File: src/rtl/ahb_apb_bridge_arbiter.sv
// Round-robin arbiter sharing one AHB-Lite bridge slave between NUM_REQ single-transfer requesters.
// Latency: request seen at edge k -> address phase cycle k+1, DONE pulse cycle k+3 with no wait states.
// Backpressure: H_READY_OUT low stalls the address or data phase indefinitely; requests wait in IDLE.
module ahb_apb_bridge_arbiter #(
    parameter int NUM_REQ    = 4,
    parameter int DATA_WIDTH = 32,
    parameter int ADDR_WIDTH = 32,
    parameter int TRAN_WIDTH = 3
) (
    input  logic                          H_CLK,
    input  logic                          H_RESET_n,
    input  logic [NUM_REQ-1:0]            REQ,
    input  logic [NUM_REQ-1:0]            REQ_WRITE,
    input  logic [NUM_REQ*ADDR_WIDTH-1:0] REQ_ADDR,
    input  logic [NUM_REQ*DATA_WIDTH-1:0] REQ_WDATA,
    output logic [NUM_REQ-1:0]            GNT,
    output logic [NUM_REQ-1:0]            DONE,
    output logic [DATA_WIDTH-1:0]         RDATA,
    output logic                          ERR,
    output logic                          H_SEL_APB,
    output logic [TRAN_WIDTH-1:0]         H_TRANS,
    output logic                          H_WRITE,
    output logic [ADDR_WIDTH-1:0]         H_ADDR,
    output logic [DATA_WIDTH-1:0]         H_WDATA,
    output logic                          H_READY_IN,
    input  logic                          H_READY_OUT,
    input  logic                          H_RESP,
    input  logic [DATA_WIDTH-1:0]         H_RDATA
);
    localparam int IDX_W = (NUM_REQ > 1) ? $clog2(NUM_REQ) : 1;
    localparam logic [TRAN_WIDTH-1:0] TR_IDLE   = '0;
    localparam logic [TRAN_WIDTH-1:0] TR_NONSEQ = TRAN_WIDTH'(2);

    typedef enum logic [1:0] {S_IDLE, S_ADDR, S_DATA, S_RESP} state_t;

    state_t                 state;
    logic [IDX_W-1:0]       last_q;
    logic                   wr_q;
    logic [DATA_WIDTH-1:0]  wdata_q;

    int                     cand;
    logic [IDX_W-1:0]       cand_idx;
    logic                   pick_vld;
    logic [IDX_W-1:0]       pick_idx;
    logic [NUM_REQ-1:0]     pick_oh;
    logic                   pick_wr;
    logic [ADDR_WIDTH-1:0]  pick_addr;
    logic [DATA_WIDTH-1:0]  pick_wdata;

    // Single-slave system: the bridge's own ready is the bus HREADY.
    assign H_READY_IN = H_READY_OUT;

    // Walk downward so the closest requester after last_q is the one that sticks.
    always_comb begin
        cand     = 0;
        cand_idx = '0;
        pick_vld = 1'b0;
        pick_idx = '0;
        for (int i = NUM_REQ; i >= 1; i--) begin
            cand     = (int'(last_q) + i) % NUM_REQ;
            cand_idx = cand[IDX_W-1:0];
            if (REQ[cand_idx]) begin
                pick_vld = 1'b1;
                pick_idx = cand_idx;
            end
        end
    end

    always_comb begin
        pick_oh    = '0;
        pick_wr    = 1'b0;
        pick_addr  = '0;
        pick_wdata = '0;
        for (int i = 0; i < NUM_REQ; i++) begin
            if (pick_idx == IDX_W'(i)) begin
                pick_oh[i] = 1'b1;
                pick_wr    = REQ_WRITE[i];
                pick_addr  = REQ_ADDR[i*ADDR_WIDTH +: ADDR_WIDTH];
                pick_wdata = REQ_WDATA[i*DATA_WIDTH +: DATA_WIDTH];
            end
        end
    end

    always_ff @(posedge H_CLK or negedge H_RESET_n) begin
        if (!H_RESET_n) begin
            state     <= S_IDLE;
            last_q    <= IDX_W'(NUM_REQ - 1);
            wr_q      <= 1'b0;
            wdata_q   <= '0;
            GNT       <= '0;
            DONE      <= '0;
            RDATA     <= '0;
            ERR       <= 1'b0;
            H_SEL_APB <= 1'b0;
            H_TRANS   <= TR_IDLE;
            H_WRITE   <= 1'b0;
            H_ADDR    <= '0;
            H_WDATA   <= '0;
        end else begin
            case (state)
                S_IDLE: begin
                    if (pick_vld) begin
                        last_q    <= pick_idx;
                        wr_q      <= pick_wr;
                        wdata_q   <= pick_wdata;
                        GNT       <= pick_oh;
                        H_SEL_APB <= 1'b1;
                        H_TRANS   <= TR_NONSEQ;
                        H_WRITE   <= pick_wr;
                        H_ADDR    <= pick_addr;
                        state     <= S_ADDR;
                    end else begin
                        H_SEL_APB <= 1'b0;
                        H_TRANS   <= TR_IDLE;
                        H_WRITE   <= 1'b0;
                        H_ADDR    <= '0;
                        H_WDATA   <= '0;
                    end
                end
                S_ADDR: begin
                    if (H_READY_OUT) begin
                        H_SEL_APB <= 1'b0;
                        H_TRANS   <= TR_IDLE;
                        H_WDATA   <= wr_q ? wdata_q : '0;
                        state     <= S_DATA;
                    end
                end
                S_DATA: begin
                    if (H_READY_OUT) begin
                        if (!wr_q) begin
                            RDATA <= H_RDATA;
                        end
                        ERR     <= H_RESP;
                        DONE    <= GNT;
                        H_WDATA <= '0;
                        state   <= S_RESP;
                    end
                end
                default: begin
                    DONE    <= '0;
                    GNT     <= '0;
                    H_WRITE <= 1'b0;
                    H_ADDR  <= '0;
                    state   <= S_IDLE;
                end
            endcase
        end
    end
endmodule

File: config.mk
export PLATFORM = ihp-sg13g2
export DESIGN_NAME = ahb_apb_bridge_arbiter
export DESIGN_NICKNAME = d
export VERILOG_FILES = /design/src/rtl/ahb_apb_bridge_arbiter.sv
export SDC_FILE = /design/constraint.sdc
export NUM_CORES = 1
export LEC_CHECK = 0
export BUFFER_PORTS_ARGS = -buffer_cell sg13g2_buf_4
export CORE_ASPECT_RATIO = 1.2
export CORE_MARGIN = 17
export CORE_UTILIZATION = 38
export DETAILED_ROUTE_END_ITERATION = 16
export PLACE_DENSITY = 0.67
export REMOVE_ABC_BUFFERS = 1
export SYNTH_ARGS = -nofsm -noshare
export SYNTH_HDL_FRONTEND = slang
export SYNTH_SLANG_ARGS = --single-unit
export TNS_END_PERCENT = 20
File: constraint.sdc
create_clock -name H_CLK -period 2.4 [get_ports H_CLK]
set_input_delay 0.36 -clock H_CLK [delete_from_list [all_inputs] [get_ports H_CLK]]
set_output_delay 0.36 -clock H_CLK [all_outputs]
set_load 0.02 [all_outputs]
## After elaboration in Yosys (flattened, before gate mapping)

Cells that the tools add are included.

| storage, ports and cells | value |
|---|---|
| register bits | 147 |
| latch bits | 0 |
| RAM bits | 0 |
| ROM bits | 0 |
| input port bits | 300 |
| output and inout port bits | 111 |
| word-level logic and storage cells | 102 |
| memories | 0 |

| operators by class | value |
|---|---|
| add/subtract/negate cells | 4 |
| multiply operators | 0 |
| divide/modulo/power cells | 0 |
| magnitude comparators | 4 |
| equality and inequality tests | 9 |
| shifts and indexed selects | 0 |
| muxes and demuxes | 55 |
| bitwise gates (word level) | 3 |
| reduce and logical (&&, ||, !) cells | 14 |

Operator list:

| cell | count |
|---|---|
| $mux W32 | 13 |
| $pmux W32 S3 | 1 |
| $pmux W32 S2 | 1 |
| $mux W1 | 19 |
| $mux W2 | 8 |
| $pmux W4 S2 | 2 |
| $lt A2 B3 Y1 const B | 4 |
| $reduce_and A2 Y1 | 5 |
| $bmux W1 S2 | 4 |
| $mux W4 | 2 |
| $ne A2 B2 Y1 const B | 4 |
| $eq A2 B2 Y1 const B | 3 |
| $pmux W2 S3 | 1 |
| $pmux W3 S2 | 1 |
| $reduce_and A3 Y1 | 2 |
| $add A2 B1 Y2 const B | 2 |
| $add A2 B2 Y2 const B | 2 |
| $eq A2 B1 Y1 const B | 2 |
| $logic_not A2 Y1 | 2 |
| $pmux W1 S2 | 2 |
| $reduce_and A4 Y1 | 1 |
| $reduce_or A2 Y1 | 2 |
| $mux W3 | 1 |
| $not A1 Y1 | 3 |
| other kinds (2) | 2 |

## Logic depth before layout (Yosys ltp)

| logic depth | value |
|---|---|
| word-level depth | 14 |
| mapped depth | 9 |
| depth with buffers taken out | 5 |

## Least setup slack after synthesis

No wires, ideal clock.

| timing path | value |
|---|---|
| path kind | in2reg |
| start point | input port REQ[3] |
| end point | register H_ADDR[11] |
| library setup time | 0.119 ns |
| arrival | 1.264 ns |
| required time | 2.281 ns |
| setup slack | 1.018 ns |
| cell stages on the path | 9 |
| buffers on the path | 4 |
| path through | buf_8 nand2b_1 a21oi_2 or3_1 buf_4 buf_16 buf_16 mux4_1 a21o_1 |

| on the way | value |
|---|---|
| longest elaborated chain between the ends | 13 |
| elaborated cells on any way between the ends | 26 |
| classes of those cells | eq/ne: 3; mux: 22; reduce/logical: 1 |

RTL lines:

| item | line | text |
|---|---|---|
| start, declared | 12 | `input logic [NUM_REQ-1:0] REQ,` |
| $bmux W1 S2 | 62 | `if (REQ[cand_idx]) begin` |
| $mux W1 (not written as such) | 62 |  |
| $mux W2 (4 in a row) | 62 |  |
| $logic_not A2 Y1 | 75 | `if (pick_idx == IDX_W'(i)) begin` |
| $mux W32 (4 in a row) | 75 |  |
| $mux W32 (*) | 102 | `if (pick_vld) begin` |
| $pmux W32 S2 (*) | 100 | `case (state)` |
| end signal, assigned | 110 | `H_ADDR <= pick_addr;` |
| end, declared | 23 | `output logic [ADDR_WIDTH-1:0] H_ADDR,` |

Every way passes the cells marked *; elsewhere a longest branch is shown, timed or not. The select of a mux whose other input is x is not followed.
A chain may end at the register's enable or synchronous reset.

## Worst setup path after layout

| timing path | value |
|---|---|
| start point | register last_q[0] |
| end point | register wdata_q[4] |

| on the way | value |
|---|---|
| longest elaborated chain between the ends | 12 |
| elaborated cells on any way between the ends | 29 |
| classes of those cells | add/sub: 4; eq/ne: 3; mux: 20; reduce/logical: 2 |

RTL lines:

| item | line | text |
|---|---|---|
| start, declared | 37 | `logic [IDX_W-1:0] last_q;` |
| start signal, assigned | 87 | `last_q <= IDX_W'(NUM_REQ - 1);` |
| start signal, assigned | 103 | `last_q <= pick_idx;` |
| $add A2 B1 Y2 | 60 | `cand = (int'(last_q) + i) % NUM_REQ;` |
| $bmux W1 S2 | 62 |  |
| $mux W1 (not written as such) | 62 |  |
| $mux W2 (4 in a row) | 62 |  |
| $logic_not A2 Y1 | 75 |  |
| $mux W32 (4 in a row) | 75 |  |
| end signal, assigned | 105 | `wdata_q <= pick_wdata;` |
| end, declared | 39 | `logic [DATA_WIDTH-1:0] wdata_q;` |

Parallel ways exist; a longest one is shown, timed or not. The select of a mux whose other input is x is not followed.

==> metrics.cfg <==
[floorplanning]
initial_core_util = 0.388
n_tap_cell = 0
die_h_um = 242
core-area_mm2 = 0.0353
die_w_um = 207
die-area_mm2 = 0.0501
rows = 54
io_pins = 411

[cts]
cts-root-buf = buf_8
clock_path_buffers = 3
postCtsSetupBuffers = 0
hold_buffers = 0
ctsResizeCount = 0
clk_latency_ps = 370
htreeDepth = 5
clkTransAtPathRegs_ps = 30
cts_made_buffers = 49
clock_sinks = 144
cts_tree = done

[global_route]
grt_pass1_vias = 6940
grt_max_degree = 17
grt_pass1_wl_um = 53900
grt_overflow = 0
grt_use_total = 0.0969
antenna_found_initial = 0

[route]
drc = 0
metal3_length_um = 18800
wl_metal2_um = 17800
routed_wl_um = 37000
antenna_left = 0
dr_wl_metal4_um = 298
dr.pass1.iters = 5
viasPerCell = 5.65
wl_per_cell_um = 34.6
vias = 6048
dr.first_iter.drc_count = 185
maxUsedRoutingLayer = Metal4

[cells_and_area]
syn_to_final_growth_pct = 54.3
register_area_mm2 = 0.00705
multi_input_area_mm2 = 0.00564
nNetsFinal = 1356
fillerInstances = 1764
drive_above_1_share = 0.448
fin_cells = 1070
num_antenna_cells = 0

[worst_setup_path]
worst-setup-path-type = flip-flop to flip-flop
required_ps = 2650
crit_path_end_kind = flip-flop
crit_fanout = 8
crit_path_start_kind = flip-flop
crit_arrival_ps = 1850

[place]
placedCellCount = 1005
hpwl_um = 31200
place.gp.congestion = 0.660
port-buffer-count = 408

[synthesis]
synth.area.top_cells = dfrbpq_1 52%, mux4_1 18%, mux2_1 8.9%, a21o_1 3.2%, o21ai_1 2.8%
synth_ff_type = dfrbpq_1
yosysWarningCount = 1
synth_cell_type_count = 30
synth_top_area_frac = 0.515
synthTopCellsByCount = 144 x dfrbpq_1, 67 x mux2_1, 65 x mux4_1
synth.most_common_cell = dfrbpq_1
ys_seq_elements = 144
avgSynthCellArea_um2 = 24.5
synth_area_leader_cell = dfrbpq_1
syn_area_mm2 = 0.0137
syn_inst = 558
synth-seq-area-share = 0.515

[outcome]
violations = fanout limit
status = complete, but fails checks

[run]
cap_violations = 0

[sta]
hold_viol_final = 0
drv_fanout = 1
tightestPinTransition_ps = 493
min_period_ps = 1600
clock_skew_ps = 3.48
post-route-period-util = 0.669
rsz0062_at_grt = no
max_slew_margin = 0.803
max_freq_ghz = 0.623
finalSetupViolations = 0
slew_violations = 0

[pwr]
power_leakage_nw = 1100
power_mw = 12.9
powerDensity_mw_per_mm2 = 610
ir_drop_v = 0.00668

[worst_hold_path]
hold_class = input pin to flip-flop

==> layer usage <==
metal | up-vias | GRT usage
Metal5 | - | 0
Metal4 | 0 | 0
Metal3 | 43 | 0.175
Metal2 | 2772 | 0.216
Metal1 | 3233 | -
==> registers in the layout, indices dropped and copies added (netlist names) <==
| register | flops |
|---|---|
| GNT | 4 |
| H_WDATA | 32 |
| wdata_q | 32 |
| RDATA | 32 |
| H_TRANS | 1 |
| state | 2 |
| H_ADDR | 32 |
| H_WRITE | 1 |
| last_q | 2 |
| DONE | 4 |
| wr_q | 1 |
| ERR | 1 |
==> stage by stage <==
stage	instance area [um^2]	TNS [ps]	worst slack [ps]	util	hold slack, ps
after global placement	19500	0	527	0.554	272
after global routing	21100	0	617	0.599	158
after CTS	21100	0	744	0.599	167
after detailed placement	19500	0	467	0.554	280
after floorplan	12900	-35420	-427	-	266
final	21100	0	795	0.599	187
==> power by group <==
part	internal (mW)	switching, mW
combinational	2.76	2.04
sequential	4.83	0.414
clock	1.99	0.846
==> kinds of logic after synthesis <==
logic type      share of synthesized area
flops                               0.515
simple gates                       0.0669
mux                                 0.270
compound gates                     0.0739
other cells                      0.000530
buf+inv                            0.0726
xor+xnor                          0.00106
==> worst max-delay path, stage by stage, from the launching register on <==
cell and delay (ps):
dfrbpq_1 230, nand2_1 90, a21oi_2 90, or3_1 280, buf_8 160, buf_2 210
mux4_1 290, mux2_1 130
==> cells in the final DEF (no fill, tap or decap), types with 2 or more instances in the layout <==
cell type	synthesis	routed
buf_4	6	410
dfrbpq_1	144	144
buf_1	14	74
mux2_1	67	67
mux4_1	65	65
inv_1	35	51
o21ai_1	42	42
and2_1	36	36
a21o_1	35	35
buf_8	8	35
nand3_1	32	32
buf_16	6	16
nand2_1	13	13
buf_2	17	11
a22oi_1	8	8
nor2_1	7	7
a21oi_2	3	3
nor2b_1	3	3
a21oi_1	3	3
a221oi_1	2	2
nor3_2	2	2
nand2b_1	2	2
tielo	1	2
==> worst paths after layout <==
kind                             startpoint     endpoint  slack (ps)  cells after the start
worst max-delay path              last_q[0]   wdata_q[4]         800                      7
worst max register to register    last_q[0]   wdata_q[4]         800                      7
worst min register to register  wdata_q[25]  H_WDATA[25]         290                      2
min in group asynchronous         H_RESET_n    RDATA[30]         220                      1
worst min-delay path            H_READY_OUT     state[0]         190                      2
max in group asynchronous         H_RESET_n    RDATA[20]        1500                      4
==> area by class of cell <==
class                   count  share of cell area
clock buffers              49              0.0712
clock inverters            16             0.00412
inverters                  35             0.00902
multi-input cells         327               0.267
flip-flops and latches    144               0.334
tie cells                   2            0.000687
repair buffers            497               0.314
Note: power is estimated with default switching activity, not from simulation.
